[src/rtl/rx_dat_fifo.sv]
// rx_dat_fifo: elastic receive byte FIFO that regenerates CYC_O frame envelopes.
// Define RXDAT_FRMLEN_EN to add the FRM_LEN_O / FRM_END_O frame statistics.
module rx_dat_fifo #(
    parameter int DW = 8,
    parameter int AW = 4
) (
    input  logic          CLK_I,
    input  logic          RST_I,
    input  logic [DW-1:0] DAT_I,
    input  logic          WE_I,
    input  logic          STB_I,
    input  logic          CYC_I,
    output logic          ACK_O,
    output logic [DW-1:0] DAT_O,
    output logic          WE_O,
    output logic          STB_O,
    output logic          CYC_O,
`ifdef RXDAT_FRMLEN_EN
    output logic [15:0]   FRM_LEN_O,
    output logic          FRM_END_O,
`endif
    input  logic          ACK_I
);
    localparam int DEPTH = 1 << AW;

    typedef enum logic {O_IDLE, O_FRM} ostate_e;

    logic [DW-1:0]    mem_q [DEPTH];
    logic [DEPTH-1:0] tag_q;
    logic [AW:0]      wr_ptr_q, rd_ptr_q;
    logic             cyc_q, has_q;
    logic             end_pend_q, end_pend_d;
    logic             gap_q, gap_d;
    ostate_e          state_q, state_d;

    logic          empty, full, wr_en, rd_en;
    logic          close, held, pop_tag, leave;
    logic [AW-1:0] wr_idx, rd_idx, last_idx;

    assign wr_idx   = wr_ptr_q[AW-1:0];
    assign rd_idx   = rd_ptr_q[AW-1:0];
    assign last_idx = wr_idx - AW'(1);

    assign empty = (wr_ptr_q == rd_ptr_q);
    assign full  = (wr_ptr_q[AW] != rd_ptr_q[AW]) && (wr_idx == rd_idx);

    assign ACK_O = ~full;
    assign STB_O = ~empty;
    assign WE_O  = STB_O;
    assign DAT_O = mem_q[rd_idx];

    assign wr_en   = CYC_I & STB_I & WE_I & ~full;
    assign rd_en   = STB_O & ACK_I;
    assign pop_tag = rd_en & tag_q[rd_idx];

    // A close racing the pop of the final byte counts as already drained.
    assign close = cyc_q & ~CYC_I & has_q;
    assign held  = ~empty &
                   ~(rd_en && ((rd_ptr_q + (AW+1)'(1)) == wr_ptr_q));

    always_comb begin
        state_d = state_q;
        leave   = 1'b0;
        CYC_O   = 1'b0;
        unique case (state_q)
            O_IDLE: begin
                if (STB_O && !gap_q) begin
                    CYC_O = 1'b1;
                    if (pop_tag) leave = 1'b1;
                    else state_d = O_FRM;
                end
            end
            O_FRM: begin
                CYC_O = ~end_pend_q;
                if (pop_tag || end_pend_q) begin
                    leave   = 1'b1;
                    state_d = O_IDLE;
                end
            end
            default: state_d = O_IDLE;
        endcase
        gap_d = leave;
    end

    always_comb begin
        end_pend_d = end_pend_q;
        if (state_q == O_FRM && end_pend_q) end_pend_d = 1'b0;
        if (close && !held) end_pend_d = 1'b1;
    end

    always_ff @(posedge CLK_I or posedge RST_I) begin
        if (RST_I) begin
            wr_ptr_q   <= '0;
            rd_ptr_q   <= '0;
            tag_q      <= '0;
            cyc_q      <= 1'b0;
            has_q      <= 1'b0;
            end_pend_q <= 1'b0;
            gap_q      <= 1'b0;
            state_q    <= O_IDLE;
        end else begin
            cyc_q      <= CYC_I;
            state_q    <= state_d;
            gap_q      <= gap_d;
            end_pend_q <= end_pend_d;
            if (wr_en) begin
                tag_q[wr_idx] <= 1'b0;
                wr_ptr_q      <= wr_ptr_q + (AW+1)'(1);
                has_q         <= 1'b1;
            end
            if (rd_en) rd_ptr_q <= rd_ptr_q + (AW+1)'(1);
            if (close) begin
                if (held) tag_q[last_idx] <= 1'b1;
                has_q <= 1'b0;
            end
        end
    end

    always_ff @(posedge CLK_I) begin
        if (wr_en) mem_q[wr_idx] <= DAT_I;
    end

`ifdef RXDAT_FRMLEN_EN
    logic [15:0] len_q, len_d;
    logic        end_q, start;

    assign start = (state_q == O_IDLE) & STB_O & ~gap_q;

    always_comb begin
        len_d = len_q;
        if (start) len_d = '0;
        if (rd_en && CYC_O && len_d != 16'hFFFF) len_d = len_d + 16'd1;
    end

    always_ff @(posedge CLK_I or posedge RST_I) begin
        if (RST_I) begin
            len_q <= '0;
            end_q <= 1'b0;
        end else begin
            len_q <= len_d;
            end_q <= leave;
        end
    end

    assign FRM_LEN_O = len_q;
    assign FRM_END_O = end_q;
`endif

endmodule

[config.mk]
export PLATFORM = asap7
export DESIGN_NAME = rx_dat_fifo
export DESIGN_NICKNAME = d
export VERILOG_FILES = /design/src/rtl/rx_dat_fifo.sv
export SDC_FILE = /design/constraint.sdc
export NUM_CORES = 1
export LEC_CHECK = 0
export BUFFER_PORTS_ARGS = -buffer_cell BUFx2_ASAP7_75t_R
export CELL_PAD_IN_SITES_DETAIL_PLACEMENT = 0
export CELL_PAD_IN_SITES_GLOBAL_PLACEMENT = 2
export CORE_ASPECT_RATIO = 0.9
export CORE_MARGIN = 1.2
export CORE_UTILIZATION = 30
export CORNER = TC
export DETAILED_ROUTE_END_ITERATION = 16
export GPL_ROUTABILITY_DRIVEN = 1
export PLACE_DENSITY_LB_ADDON = 0.05
export SETUP_SLACK_MARGIN = 15.0
export SLEW_MARGIN = 0
export SYNTH_ARGS = -nofsm -noshare
export SYNTH_HDL_FRONTEND = slang
export SYNTH_SLANG_ARGS = --single-unit
[constraint.sdc]
# times in ps, capacitances in fF
create_clock -name CLK_I -period 990 [get_ports CLK_I]
set_input_delay 198 -clock CLK_I [delete_from_list [all_inputs] [get_ports CLK_I]]
set_output_delay 198 -clock CLK_I [all_outputs]
set_load 2 [all_outputs]
Word level (Yosys, flattened, before mapping)
Memories as Yosys holds them, arrays and structs flattened.
Index checks and enable logic that the tools add are counted.

storage, ports and cells
  output and inout bits = 12
  memory bits (writable) = 128
  word-level logic and storage cells = 75
  register bits = 31
  memories kept = 1
  input port bits = 14

operators by class
  bitwise operators = 17
  reductions and logical operators = 12
  order comparisons = 5
  mux-type cells = 25
  add/subtract/negate cells = 3
  eq/ne operators = 4

memory list
  name   depth  bits a word  read ports  clocked after memory_dff  write ports  line  source
  mem_q  16     8            1           0                         1            28    logic [DW-1:0] mem_q [DEPTH];

operators with widths
  cell                 count
  $mux 16              3
  $and 16x16->16       1
  $mux 1               16
  $not 16->16          1
  $or 16x16->16        1
  $lt 4x5->1 const B   3
  $add 5x1->5 const B  2
  $eq 5x5->1           2
  $and 1x1->1          8
  $demux 1 s4          2
  $ge 4x1->1 const B   2
  $logic_and 1x1->1    7
  $not 1->1            6
  $pmux 1 s2           3
  $bmux 1 s4           1
  $eq 4x4->1           1
  $reduce_bool 2->1    2
  $sub 4x1->4 const B  1
  $logic_not 1->1      2
  $logic_or 1x1->1     1
  $ne 1x1->1           1

Longest topological paths before layout
Gate-level depths: netlist of run 1.

  word-level depth = 10
  depth in mapped cells = 10
  mapped depth without buffers = 5

Worst setup path after synthesis of run 1
Ideal clock, no wire load.

  path kind = flip-flop to output port
  start point = reg rd_ptr_q[0]
  end point = out DAT_O[6]
  arrival = 286.3 ps
  required time = 792.0 ps
  slack = 505.7 ps
  stages on the path, launching flop included = 8
  buffers on the path = 3
  cell sequence = DFFASRHQNx1 BUFx3 BUFx3 BUFx2 OA211x2 OR3x1 OA211x2 AO21x1

on the way
  longest elaborated chain between the ends = 1

ends and longest elaborated chain
  element                 line  source
  start, declared         30    logic [AW:0] wr_ptr_q, rd_ptr_q;
  start signal, assigned  111   if (rd_en) rd_ptr_q <= rd_ptr_q + (AW+1)'(1);
  $mem_v2 16x8            n/a
  end, declared           14    output logic [DW-1:0] DAT_O,

No other way between the ends.

Worst setup path in the final report of run 1
  start point = reg rd_ptr_q[0]
  end point = out DAT_O[3]

The elaborated chain is that of the path after synthesis.

==> results of run 1 <==
## through the flow
| stage | worst slack, ps | hold WS (ps) | std cells | power [mW] | cell area [sq um] |
|---|---|---|---|---|---|
| floorplan | 505.7 | 63.25 | 927 | 0.8504 | 117.5 |
| detailed placement | 355.1 | 69.29 | 1013 | 0.9179 | 115.9 |
| CTS | 256.8 | 68.84 | 1045 | 1.105 | 121.6 |
| global route | 236.1 | 70.60 | 1045 | 1.139 | 121.6 |
| global placement | 358.2 | 67.93 | 1013 | 0.9179 | 115.9 |
| finish | 261.0 | 69.52 | 1045 | 1.096 | 121.6 |
## how the worst max path moves through the flow
stage / startpoint / endpoint / slack (ps) / cells past startpoint
final: rd_ptr_q[0] / DAT_O[3] / 261 / 6
after floorplan: rd_ptr_q[0] / DAT_O[6] / 506 / 7
after detailed placement: rd_ptr_q[0] / DAT_O[3] / 355 / 6
after global placement: rd_ptr_q[0] / DAT_O[3] / 358 / 6
after CTS: rd_ptr_q[0] / DAT_O[3] / 257 / 6
after global routing: rd_ptr_q[1] / DAT_O[4] / 236 / 7
## state kept, by name, summed over array words and instances (netlist names)
register	cells
state_q	1
end_pend_q	1
has_q	1
mem_q	128
rd_ptr_q	5
tag_q	16
cyc_q	1
gap_q	1
wr_ptr_q	5
## power by group
group	switching, mW	internal, mW
Sequential	0.0790	0.348
Clock	0.0762	0.111
Combinational	0.228	0.254
Total	0.383	0.713
## kinds of logic (layout without fill, tap and decap cells)
| group | count (synthesis) | in the layout | synth area share |
|---|---|---|---|
| other cells | 1 | 31 | 0.0003765 |
| compound gates | 274 | 274 | 0.2317 |
| xor+xnor | 15 | 15 | 0.02108 |
| flops | 159 | 159 | 0.4224 |
| simple gates | 296 | 296 | 0.2294 |
| buf+inv | 152 | 134 | 0.09501 |
## cells in the mapped netlist (all sizes together) (2+ instances only)
library cell,n
OR5,3
OA211,65
AND2,16
AND4,33
BUF,81
DFFASRHQN,31
AO21,175
OA33,2
DFFHQN,128
OAI21,12
INV,71
AND3,5
AOI21,4
OR2,7
OA21,15
OR3,13
NOR2,151
XNOR2,9
XOR2,6
NAND2,66
## layer usage
| layer | track usage | wire length (um) | vias to the layer above |
|---|---|---|---|
| M7 | 0 | 0 | - |
| M6 | 0 | 0 | 0 |
| M5 | 0.01191 | 35 | 0 |
| M4 | 0.02050 | 148 | 34 |
| M3 | 0.1451 | 1393 | 292 |
| M2 | 0.1834 | 1353 | 4438 |
| M1 | - | - | 2954 |
## final cells by class
type,instances,area (sq um),share of cell area
tap,136,3.966,0.03262
timing repair buffer,31,2.347,0.01931
tie,31,1.356,0.01115
clock buffer,26,5.234,0.04306
multi-input combinational,585,56.02,0.4608
sequential,159,49.08,0.4037
clock inverter,6,0.4666,0.003838
inverter,71,3.106,0.02555
==> key figures, run 1 <==
Status
  – Outcome: complete, no violations

Clock tree
  – Cts hold-fix bufs: 0
  – Post-CTS Setup Repair Bufs: 0
  – Htree depth: 4
  – Clock slew at reported path FFs: 17 ps
  – Worst-skew pair later-pin latency: 88 ps
  – CTS Buf Count: 17
  – Clock Sinks: ~160
  – Clk root buf: BUFx4
  – CTS tree: built
  – PostCTS Resize Cnt: 0
  – Maximum root-to-sink buffer count: 2

STA
  – Worst slew margin: 0.2514
  – Period utilization: 0.7363
  – Final min period: approximately 730 ps
  – Setup TNS: 0 ps
  – Hold Violations, Final: 0
  – RSZ-0062 raised after global routing: false
  – Worst Tran Pin Value: 239.6 ps
  – Final setup viols: 0
  – Final Max Tran Viols: 0
  – Final setup skew: 6.710 ps
  – F_max: 1372 MHz

Setup path
  – Slowest cell on crit path: DFFASRHQNx1
  – CP max FO: 58
  – WP data required: 792 ps
  – Worst setup EP type: output port
  – Reg-to-Reg End: wr_ptr_q[4]
  – CP arrival: between 500 and 600 ps
  – Reg2Reg Depth: 5
  – Worst Path Buf+Inv: 2
  – Crit path cell chain: BUFx3 -> OA211x2 -> OR3x1 -> AND3x1 -> AO21x1 -> BUFx2
  – Setup CP Type: flip-flop to output port
  – CP delay by family, top: compound AO/OA/AOI/OAI gates
  – Max incr delay on CP: 119 ps
  – Crit start category: flip-flop
  – R2r setup slk: 469 ps
  – Reg2Reg Launch Point: rd_ptr_q[2]

Global routing
  – Overflow after GRT: 0
  – Tot GR Track Use: 0.07431
  – Vias in the first global route: 6957
  – Largest net degree at the start of global routing: 59
  – First-pass GRT wire length: 4316 um

Placed design
  – Detail Placement HPWL: approximately 2000 um
  – Routability cong.: 0.5439
  – I/O Buffers: 25

Yosys
  – Synth area leader: DFFHQNx1
  – Synth unique cells: 33
  – FF+latch count, synth: ~160
  – Cells after Synth: 897
  – Synth warnings: 1
  – Post-synth top area share: 0.3213
  – Post-synth top flop: DFFHQNx1
  – Seq/Total Area, Yosys: 0.4224
  – Post-Syn Area: 116.2 sq um
  – Post-synthesis area per instance: roughly 0.13 sq um
  – Synth async-reset ratio: 0.1950
  – Largest cells by area after synthesis: DFFHQNx1 32%, AO21x1 12%, NOR2x1 11%, DFFASRHQNx1 10%, OA211x2 6.5%

Layout
  – Post-Route Utilization: 0.3202
  – Most frequent cells in the layout: 162 x AO21x1, 151 x NOR2x1, 128 x DFFHQNx1
  – N_diodes: 0
  – Share of cells above drive strength 1: 0.2178
  – Fill count: roughly 1800
  – Commonest non-fill, non-tap cell in the layout: AO21x1
  – Fin nets: 910
  – Area Growth Syn to Fin: 4.644%

Power and ir drop
  – Max IR drop VDD: about 2.1 mV
  – Static leakage: 91.66 nW
  – PwrDens: 9017 mW/mm^2

Route
  – Vias: 7718
  – Detailed Route WL: 2930 um
  – Antenna-violating nets left: 0
  – DRC Markers: 0
  – DR vias/cell: about 7.4
  – Routed length per instance: 2.804 um
  – Drt pass-1 iters: 4
  – Drt initial violations: 163

Floorplanning
  – Die W: 23.14 um
  – Core box area: 379.7 sq um
  – Starting density of the core: 0.3059
  – Io pins: 26
  – Die area: 487.6 sq um
  – Row count: 68
  – Die span in y: ~21 um

Min path
  – Hold Crit Class: flip-flop to flip-flop
  – Hold Path Depth: 1
  – HP Start: has_q
  – Endpoint of the worst hold path: has_q

Flow run
  – MaxCap Viol Count: 0
Power figures use the tool's default switching activity.
==> inputs of run 2 (changes only) <==
==> constraint.sdc (replaced) <==
# times in ps, capacitances in fF
create_clock -name CLK_I -period 645 [get_ports CLK_I]
set_input_delay 129 -clock CLK_I [delete_from_list [all_inputs] [get_ports CLK_I]]
set_output_delay 129 -clock CLK_I [all_outputs]
set_load 2 [all_outputs]
==> run 2 against run 1 <==
Combinational power up 58%. Sequential power up 51%. Cell area up 1.6%. Via count down 1.5%.
==> key figures, run 2 (same netlist as run 1, synthesis figures left out) <==
Status
  – Outcome: complete, no violations (unchanged)

Clock tree
  – CTS tree: built (unchanged)
  – Cts hold-fix bufs: 0 (unchanged)
  – Worst-skew pair later-pin latency: 88 ps (about the same)
  – Clk root buf: BUFx4 (unchanged)
  – CTS Buf Count: 17 (unchanged)
  – Htree depth: 4 (unchanged)
  – Maximum root-to-sink buffer count: 2 (unchanged)
  – Post-CTS Setup Repair Bufs: 0 (unchanged)
  – Clock slew at reported path FFs: 16 ps (was 17 ps)
  – PostCTS Resize Cnt: 0 (unchanged)
  – Clock Sinks: 159 (unchanged)

Min path
  – Hold Crit Class: input port to flip-flop (was flip-flop to flip-flop)
  – Endpoint of the worst hold path: cyc_q (was has_q)
  – HP Start: CYC_I (was has_q)
  – Hold Path Depth: 1 (unchanged)

Route
  – Vias: 7600 (was 7718)
  – Detailed Route WL: 2791 um (was 2930 um)
  – Drt pass-1 iters: 4 (unchanged)
  – Antenna-violating nets left: 0 (unchanged)
  – Routed length per instance: 2.666 um (was 2.804 um)
  – Drt initial violations: 166 (was 163)
  – DR vias/cell: 7.259 (was 7.386)
  – DRC Markers: 0 (unchanged)

Layout
  – Share of cells above drive strength 1: 0.2195 (was 0.2178)
  – Register name with the most flops: mem_q (unchanged)
  – Fill count: 1792 (was 1826)
  – Commonest non-fill, non-tap cell in the layout: AO21x1 (unchanged)
  – Most frequent cells in the layout: 162 x AO21x1, 151 x NOR2x1, 128 x DFFHQNx1 (unchanged)
  – Register Area: 49.08 sq um (unchanged)
  – Post-Route Utilization: 0.3253 (was 0.3202)
  – Multi-input gate area: 56.02 sq um (unchanged)
  – Area Growth Syn to Fin: 6.326% (was 4.644%)
  – Fin nets: 912 (was 910)
  – Top flop regs: mem_q (128), tag_q (16) (unchanged)
  – Largest register FFs: 128 (unchanged)
  – N_diodes: 0 (unchanged)

Placed design
  – Detail Placement HPWL: 1776 um (was 1969 um)
  – I/O Buffers: 25 (unchanged)
  – Routability cong.: 0.5299 (was 0.5439)

STA
  – Hold Violations, Final: 0 (unchanged)
  – Worst slew margin: 0.4170 (was 0.2514)
  – Final setup skew: 6.307 ps (was 6.710 ps)
  – Period utilization: 0.9008
  – RSZ-0062 raised after global routing: false (unchanged)
  – Worst Tran Pin Value: 186.5 ps (was 239.6 ps)
  – Final min period: ~580 ps
  – Setup TNS: 0 ps (unchanged)
  – Final Max Tran Viols: 0 (unchanged)
  – Final setup viols: 0 (unchanged)
  – Worst hold slack: 48.43 ps (was 69.52 ps)
  – F_max: 1721 MHz

Power and ir drop
  – Static leakage: 95.05 nW (was 91.66 nW)
  – Post-layout power: 1.735 mW (was 1.096 mW)
  – Max IR drop VDD: 3.039 mV (was 2.115 mV)
  – PwrDens: 14040 mW/mm^2 (was 9017 mW/mm^2)

Setup path
  – Reg2Reg Launch Point: rd_ptr_q[1] (was rd_ptr_q[2])
  – Slowest cell on crit path: DFFASRHQNx1 (unchanged)
  – Setup CP Type: flip-flop to output port (unchanged)
  – Crit path cell chain: BUFx6f -> BUFx24 -> BUFx24 -> OA211x2 -> OR3x1 -> AND3x1 -> AO21x1 -> BUFx2 (was BUFx3 -> OA211x2 -> OR3x1 -> AND3x1 -> AO21x1 -> BUFx2)
  – Max incr delay on CP: 64 ps (was 119 ps)
  – WP data required: 516 ps (was 792 ps)
  – Crit start category: flip-flop (unchanged)
  – Worst Path Buf+Inv: 4 (was 2)
  – Reg-to-Reg End: mem_q[1][6] (was wr_ptr_q[4])
  – Reg2Reg Depth: 6 (was 5)
  – CP arrival: 452 ps (was 531 ps)
  – CP max FO: 59 (was 58)
  – R2r setup slk: 170 ps (was 469 ps)
  – Worst setup EP type: output port (unchanged)
  – CP dominant cell by count: BUFx24
  – CP delay by family, top: buffers and inverters (was compound AO/OA/AOI/OAI gates)

Global routing
  – Vias in the first global route: 6641 (was 6957)
  – First-pass GRT wire length: 4076 um (was 4316 um)
  – Tot GR Track Use: 0.07057 (was 0.07431)
  – Largest net degree at the start of global routing: 128 (was 59)
  – Overflow after GRT: 0 (unchanged)

Floorplanning
  – Core box area: 379.7 sq um (unchanged)
  – Die W: 23.14 um (unchanged)
  – Io pins: 26 (unchanged)
  – Row count: 68 (unchanged)
  – Die area: 487.6 sq um (unchanged)
  – Starting density of the core: 0.3059 (unchanged)
  – Die span in y: 21.07 um (unchanged)

Flow run
  – MaxCap Viol Count: 0 (unchanged)
## run 2: worst max-delay path by stage
stage / depth (start not counted) / end / startpoint / slack (ps)
after floorplan: 7 / DAT_O[6] / rd_ptr_q[0] / 230
after global placement: 7 / DAT_O[6] / rd_ptr_q[0] / 153
after detailed placement: 7 / DAT_O[6] / rd_ptr_q[0] / 149
after CTS: 7 / DAT_O[6] / rd_ptr_q[0] / 51
after global routing: 8 / DAT_O[3] / rd_ptr_q[0] / 47
final: 8 / DAT_O[3] / rd_ptr_q[0] / 64
## run 2: report_power, final
group	internal, mW	total [mW]	switching [mW]
logic	0.404	0.762	0.358
clock network	0.214	0.330	0.116
registers	0.534	0.643	0.109
## run 2: cell type report
| class | instances | share of cell area |
|---|---|---|
| clock buffers | 30 | 0.05323 |
| clock inverters | 2 | 0.001180 |
| inverters | 71 | 0.02514 |
| multi-input cells | 585 | 0.4535 |
| flip-flops and latches | 159 | 0.3973 |
| well taps | 136 | 0.03211 |
| tie cells | 31 | 0.01098 |
| repair buffers | 33 | 0.02656 |
## run 2: stage by stage
| stage | cell area [sq um] | instances | setup WS (ps) |
|---|---|---|---|
| finish | 123.5 | 1047 | 64.01 |
| global route | 123.5 | 1047 | 47.43 |
| CTS | 122.6 | 1045 | 50.95 |
| detailed placement | 115.9 | 1013 | 149.5 |
| global placement | 115.9 | 1013 | 153.4 |
| floorplan | 117.5 | 927 | 229.7 |
## run 2: routing by layer
| metal | up-vias | track usage | wire [um] |
|---|---|---|---|
| M7 | - | 0 | 0 |
| M6 | 0 | 0 | 0 |
| M5 | 0 | 0.01324 | 37 |
| M4 | 29 | 0.01876 | 141 |
| M3 | 289 | 0.1375 | 1319 |
| M2 | 4325 | 0.1733 | 1293 |
| M1 | 2957 | - | - |
==> inputs of run 3 (changes only) <==
--- a/config.mk
+++ b/config.mk
@@ -14,6 +14,7 @@
 export CORNER = TC
 export DETAILED_ROUTE_END_ITERATION = 16
 export GPL_ROUTABILITY_DRIVEN = 1
+export MAX_ROUTING_LAYER = M5
 export PLACE_DENSITY_LB_ADDON = 0.05
 export SETUP_SLACK_MARGIN = 15.0
 export SLEW_MARGIN = 0
==> run 3 against run 2 <==
Critical path depth down 1. Cell area down 1.3%. Sequential cell count unchanged. Sequential power about the same. Power down 3.6%. Global-route usage up 2.1 points. Cell count unchanged. Wire length up 0.50%. Non-clock buffer count up 1. Die area unchanged. First-iteration DRC count down 11%. Largest power group unchanged.
==> key figures, run 3 (same netlist as run 1, synthesis figures left out) <==
Status
  – Outcome: complete, no violations (unchanged)

Floorplanning
  – Die W: 23.14 um (unchanged)
  – Row count: 68 (unchanged)
  – Starting density of the core: 0.3059 (unchanged)
  – Die span in y: 21.07 um (unchanged)
  – Die area: 487.6 sq um (unchanged)
  – Io pins: 26 (unchanged)
  – Core box area: 379.7 sq um (unchanged)

Flow run
  – MaxCap Viol Count: 0 (unchanged)

Power and ir drop
  – Static leakage: 92.19 nW (was 95.05 nW)
  – PwrDens: 13730 mW/mm^2 (was 14040 mW/mm^2)
  – Max IR drop VDD: 3.353 mV (was 3.039 mV)

Setup path
  – Crit. Startpoint: rd_ptr_q[0] (unchanged)
  – CP arrival: 489 ps (was 452 ps)
  – CP max FO: 108 (was 59)
  – Crit start category: flip-flop (unchanged)
  – Worst setup EP type: output port (unchanged)
  – Worst Path Buf+Inv: 3 (was 4)
  – Crit path cell chain: BUFx10 -> BUFx24 -> OA211x2 -> OR3x1 -> AND3x1 -> AO21x1 -> BUFx2 (was BUFx6f -> BUFx24 -> BUFx24 -> OA211x2 -> OR3x1 -> AND3x1 -> AO21x1 -> BUFx2)
  – Max incr delay on CP: 92 ps (was 64 ps)
  – Reg2Reg Depth: 6 (unchanged)
  – Setup CP Type: flip-flop to output port (unchanged)
  – WP data required: 516 ps (about the same)
  – CP delay by family, top: compound AO/OA/AOI/OAI gates (was buffers and inverters)
  – R2r setup slk: 177 ps (was 170 ps)
  – Reg2Reg Launch Point: rd_ptr_q[1] (unchanged)
  – Slowest cell on crit path: OA211x2 (was DFFASRHQNx1)
  – Reg-to-Reg End: mem_q[5][2] (was mem_q[1][6])

STA
  – Final setup skew: 5.526 ps (was 6.307 ps)
  – Worst slew margin: 0.2466 (was 0.4170)
  – RSZ-0062 raised after global routing: false (unchanged)
  – Setup ws final: 26.76 ps (was 64.01 ps)
  – Period utilization: 0.9585 (was 0.9008)
  – Final Max Tran Viols: 0 (unchanged)
  – Worst Tran Pin Value: 241.1 ps (was 186.5 ps)
  – Final min period: 618.2 ps (was 581.0 ps)
  – Hold Violations, Final: 0 (unchanged)
  – Final setup viols: 0 (unchanged)
  – F_max: 1617 MHz (was 1721 MHz)
  – Setup TNS: 0 ps (unchanged)

Clock tree
  – Clock slew at reported path FFs: 16 ps (about the same)
  – Clock Sinks: 159 (unchanged)
  – Worst-skew pair later-pin latency: 88 ps (about the same)
  – Maximum root-to-sink buffer count: 2 (unchanged)
  – Clk root buf: BUFx4 (unchanged)
  – Htree depth: 4 (unchanged)
  – CTS Buf Count: 17 (unchanged)
  – CTS tree: built (unchanged)

Placed design
  – Detail Placement HPWL: 1766 um (was 1776 um)
  – Routability cong.: 0.5765 (was 0.5299)
  – I/O Buffers: 25 (unchanged)
  – Place WS: 167.6 ps (was 149.5 ps)

Route
  – DR vias/cell: 7.194 (was 7.259)
  – Drt pass-1 iters: 4 (unchanged)
  – Antenna-violating nets left: 0 (unchanged)
  – Drt initial violations: 147 (was 166)
  – Vias: 7532 (was 7600)
  – Detailed Route WL: 2805 um (was 2791 um)
  – Routed length per instance: 2.679 um (was 2.666 um)
  – DRC Markers: 0 (unchanged)

Layout
  – Fin nets: 913 (was 912)
  – Largest register FFs: 128 (unchanged)
  – Top flop regs: mem_q (128), tag_q (16) (unchanged)
  – N_diodes: 0 (unchanged)
  – Commonest non-fill, non-tap cell in the layout: AO21x1 (unchanged)
  – Fill count: 1784 (was 1792)
  – Area Growth Syn to Fin: 4.907% (was 6.326%)
  – Multi-input gate area: 56.02 sq um (unchanged)
  – Register Area: 49.08 sq um (unchanged)
  – Most frequent cells in the layout: 162 x AO21x1, 151 x NOR2x1, 128 x DFFHQNx1 (unchanged)
  – Share of cells above drive strength 1: 0.2195 (unchanged)
  – Register name with the most flops: mem_q (unchanged)

Global routing
  – Overflow after GRT: 0 (unchanged)
  – Tot GR Track Use: 0.09169 (was 0.07057)
  – Largest net degree at the start of global routing: 128 (unchanged)
  – GRT busiest layer: M2 (unchanged)
  – GR Util M4: 0.01915 (was 0.01876)
  – Vias in the first global route: 6782 (was 6641)
  – M2 Track Usage GR: 0.1716 (was 0.1733)
  – M3 Resource Use GR: 0.1385 (was 0.1375)
  – First-pass GRT wire length: 4113 um (was 4076 um)

Min path
  – HP Start: CYC_I (unchanged)
  – Endpoint of the worst hold path: cyc_q (unchanged)
  – Hold Path Depth: 1 (unchanged)
  – Hold Crit Class: input port to flip-flop (unchanged)
-- run 3: changes by cell type in the layout (fill, tap and decap cells not counted), moves of 2 or more --
cell,delta
BUFx4f,-2
BUFx10,+2
BUFx24,-5
INVx3,+4
-- run 3: stage by stage --
step | util | hold WS (ps) | instances | power, mW | cell area (sq um)
3_3_place_gp | 0.3054 | 66.77 | 1013 | 1.403 | 116.0
4_1_cts | 0.3193 | 44.30 | 1044 | 1.674 | 121.2
6_report | 0.3210 | 49.35 | 1047 | 1.673 | 121.9
5_1_grt | 0.3210 | 40.95 | 1047 | 1.741 | 121.9
3_5_place_dp | 0.3054 | 67.99 | 1013 | 1.405 | 116.0
2_1_floorplan | - | 63.25 | 927 | 1.305 | 117.5
-- run 3: worst max path at each step --
| stage | to | cells past startpoint |
|---|---|---|
| floorplan | DAT_O[6] | 7 |
| global placement | CYC_O | 7 |
| detailed placement | CYC_O | 7 |
| CTS | CYC_O | 7 |
| global route | DAT_O[3] | 7 |
| finish | DAT_O[3] | 7 |
-- run 3: power breakdown --
group | internal [mW] | switching (mW) | leakage (nW) | total, mW
logic | 0.402 | 0.357 | 50.1 | 0.759
registers | 0.534 | 0.110 | 34.5 | 0.643
clock network | 0.155 | 0.116 | 7.60 | 0.271
-- run 3: what timing repair did --
action                                  CTS  global route
resized for setup                         0             0
endpoints found under the setup margin    0             8
hold buffers                              0             0
setup buffers                             0             1
-- run 3: per-layer routing --
layer  wire, um  vias up
M1            -     2958
M2         1316     4316
M3         1330      233
M4          124       25
M5           34        0
M6            0        0
M7            0        -
-- run 3: cell type report --
| class | count | area share |
|---|---|---|
| sequential | 159 | 0.4027 |
| tap | 136 | 0.03254 |
| inverter | 71 | 0.02548 |
| clock buffer | 24 | 0.03876 |
| timing repair buffer | 34 | 0.02536 |
| multi-input combinational | 585 | 0.4596 |
| clock inverter | 7 | 0.004426 |
| tie | 31 | 0.01113 |
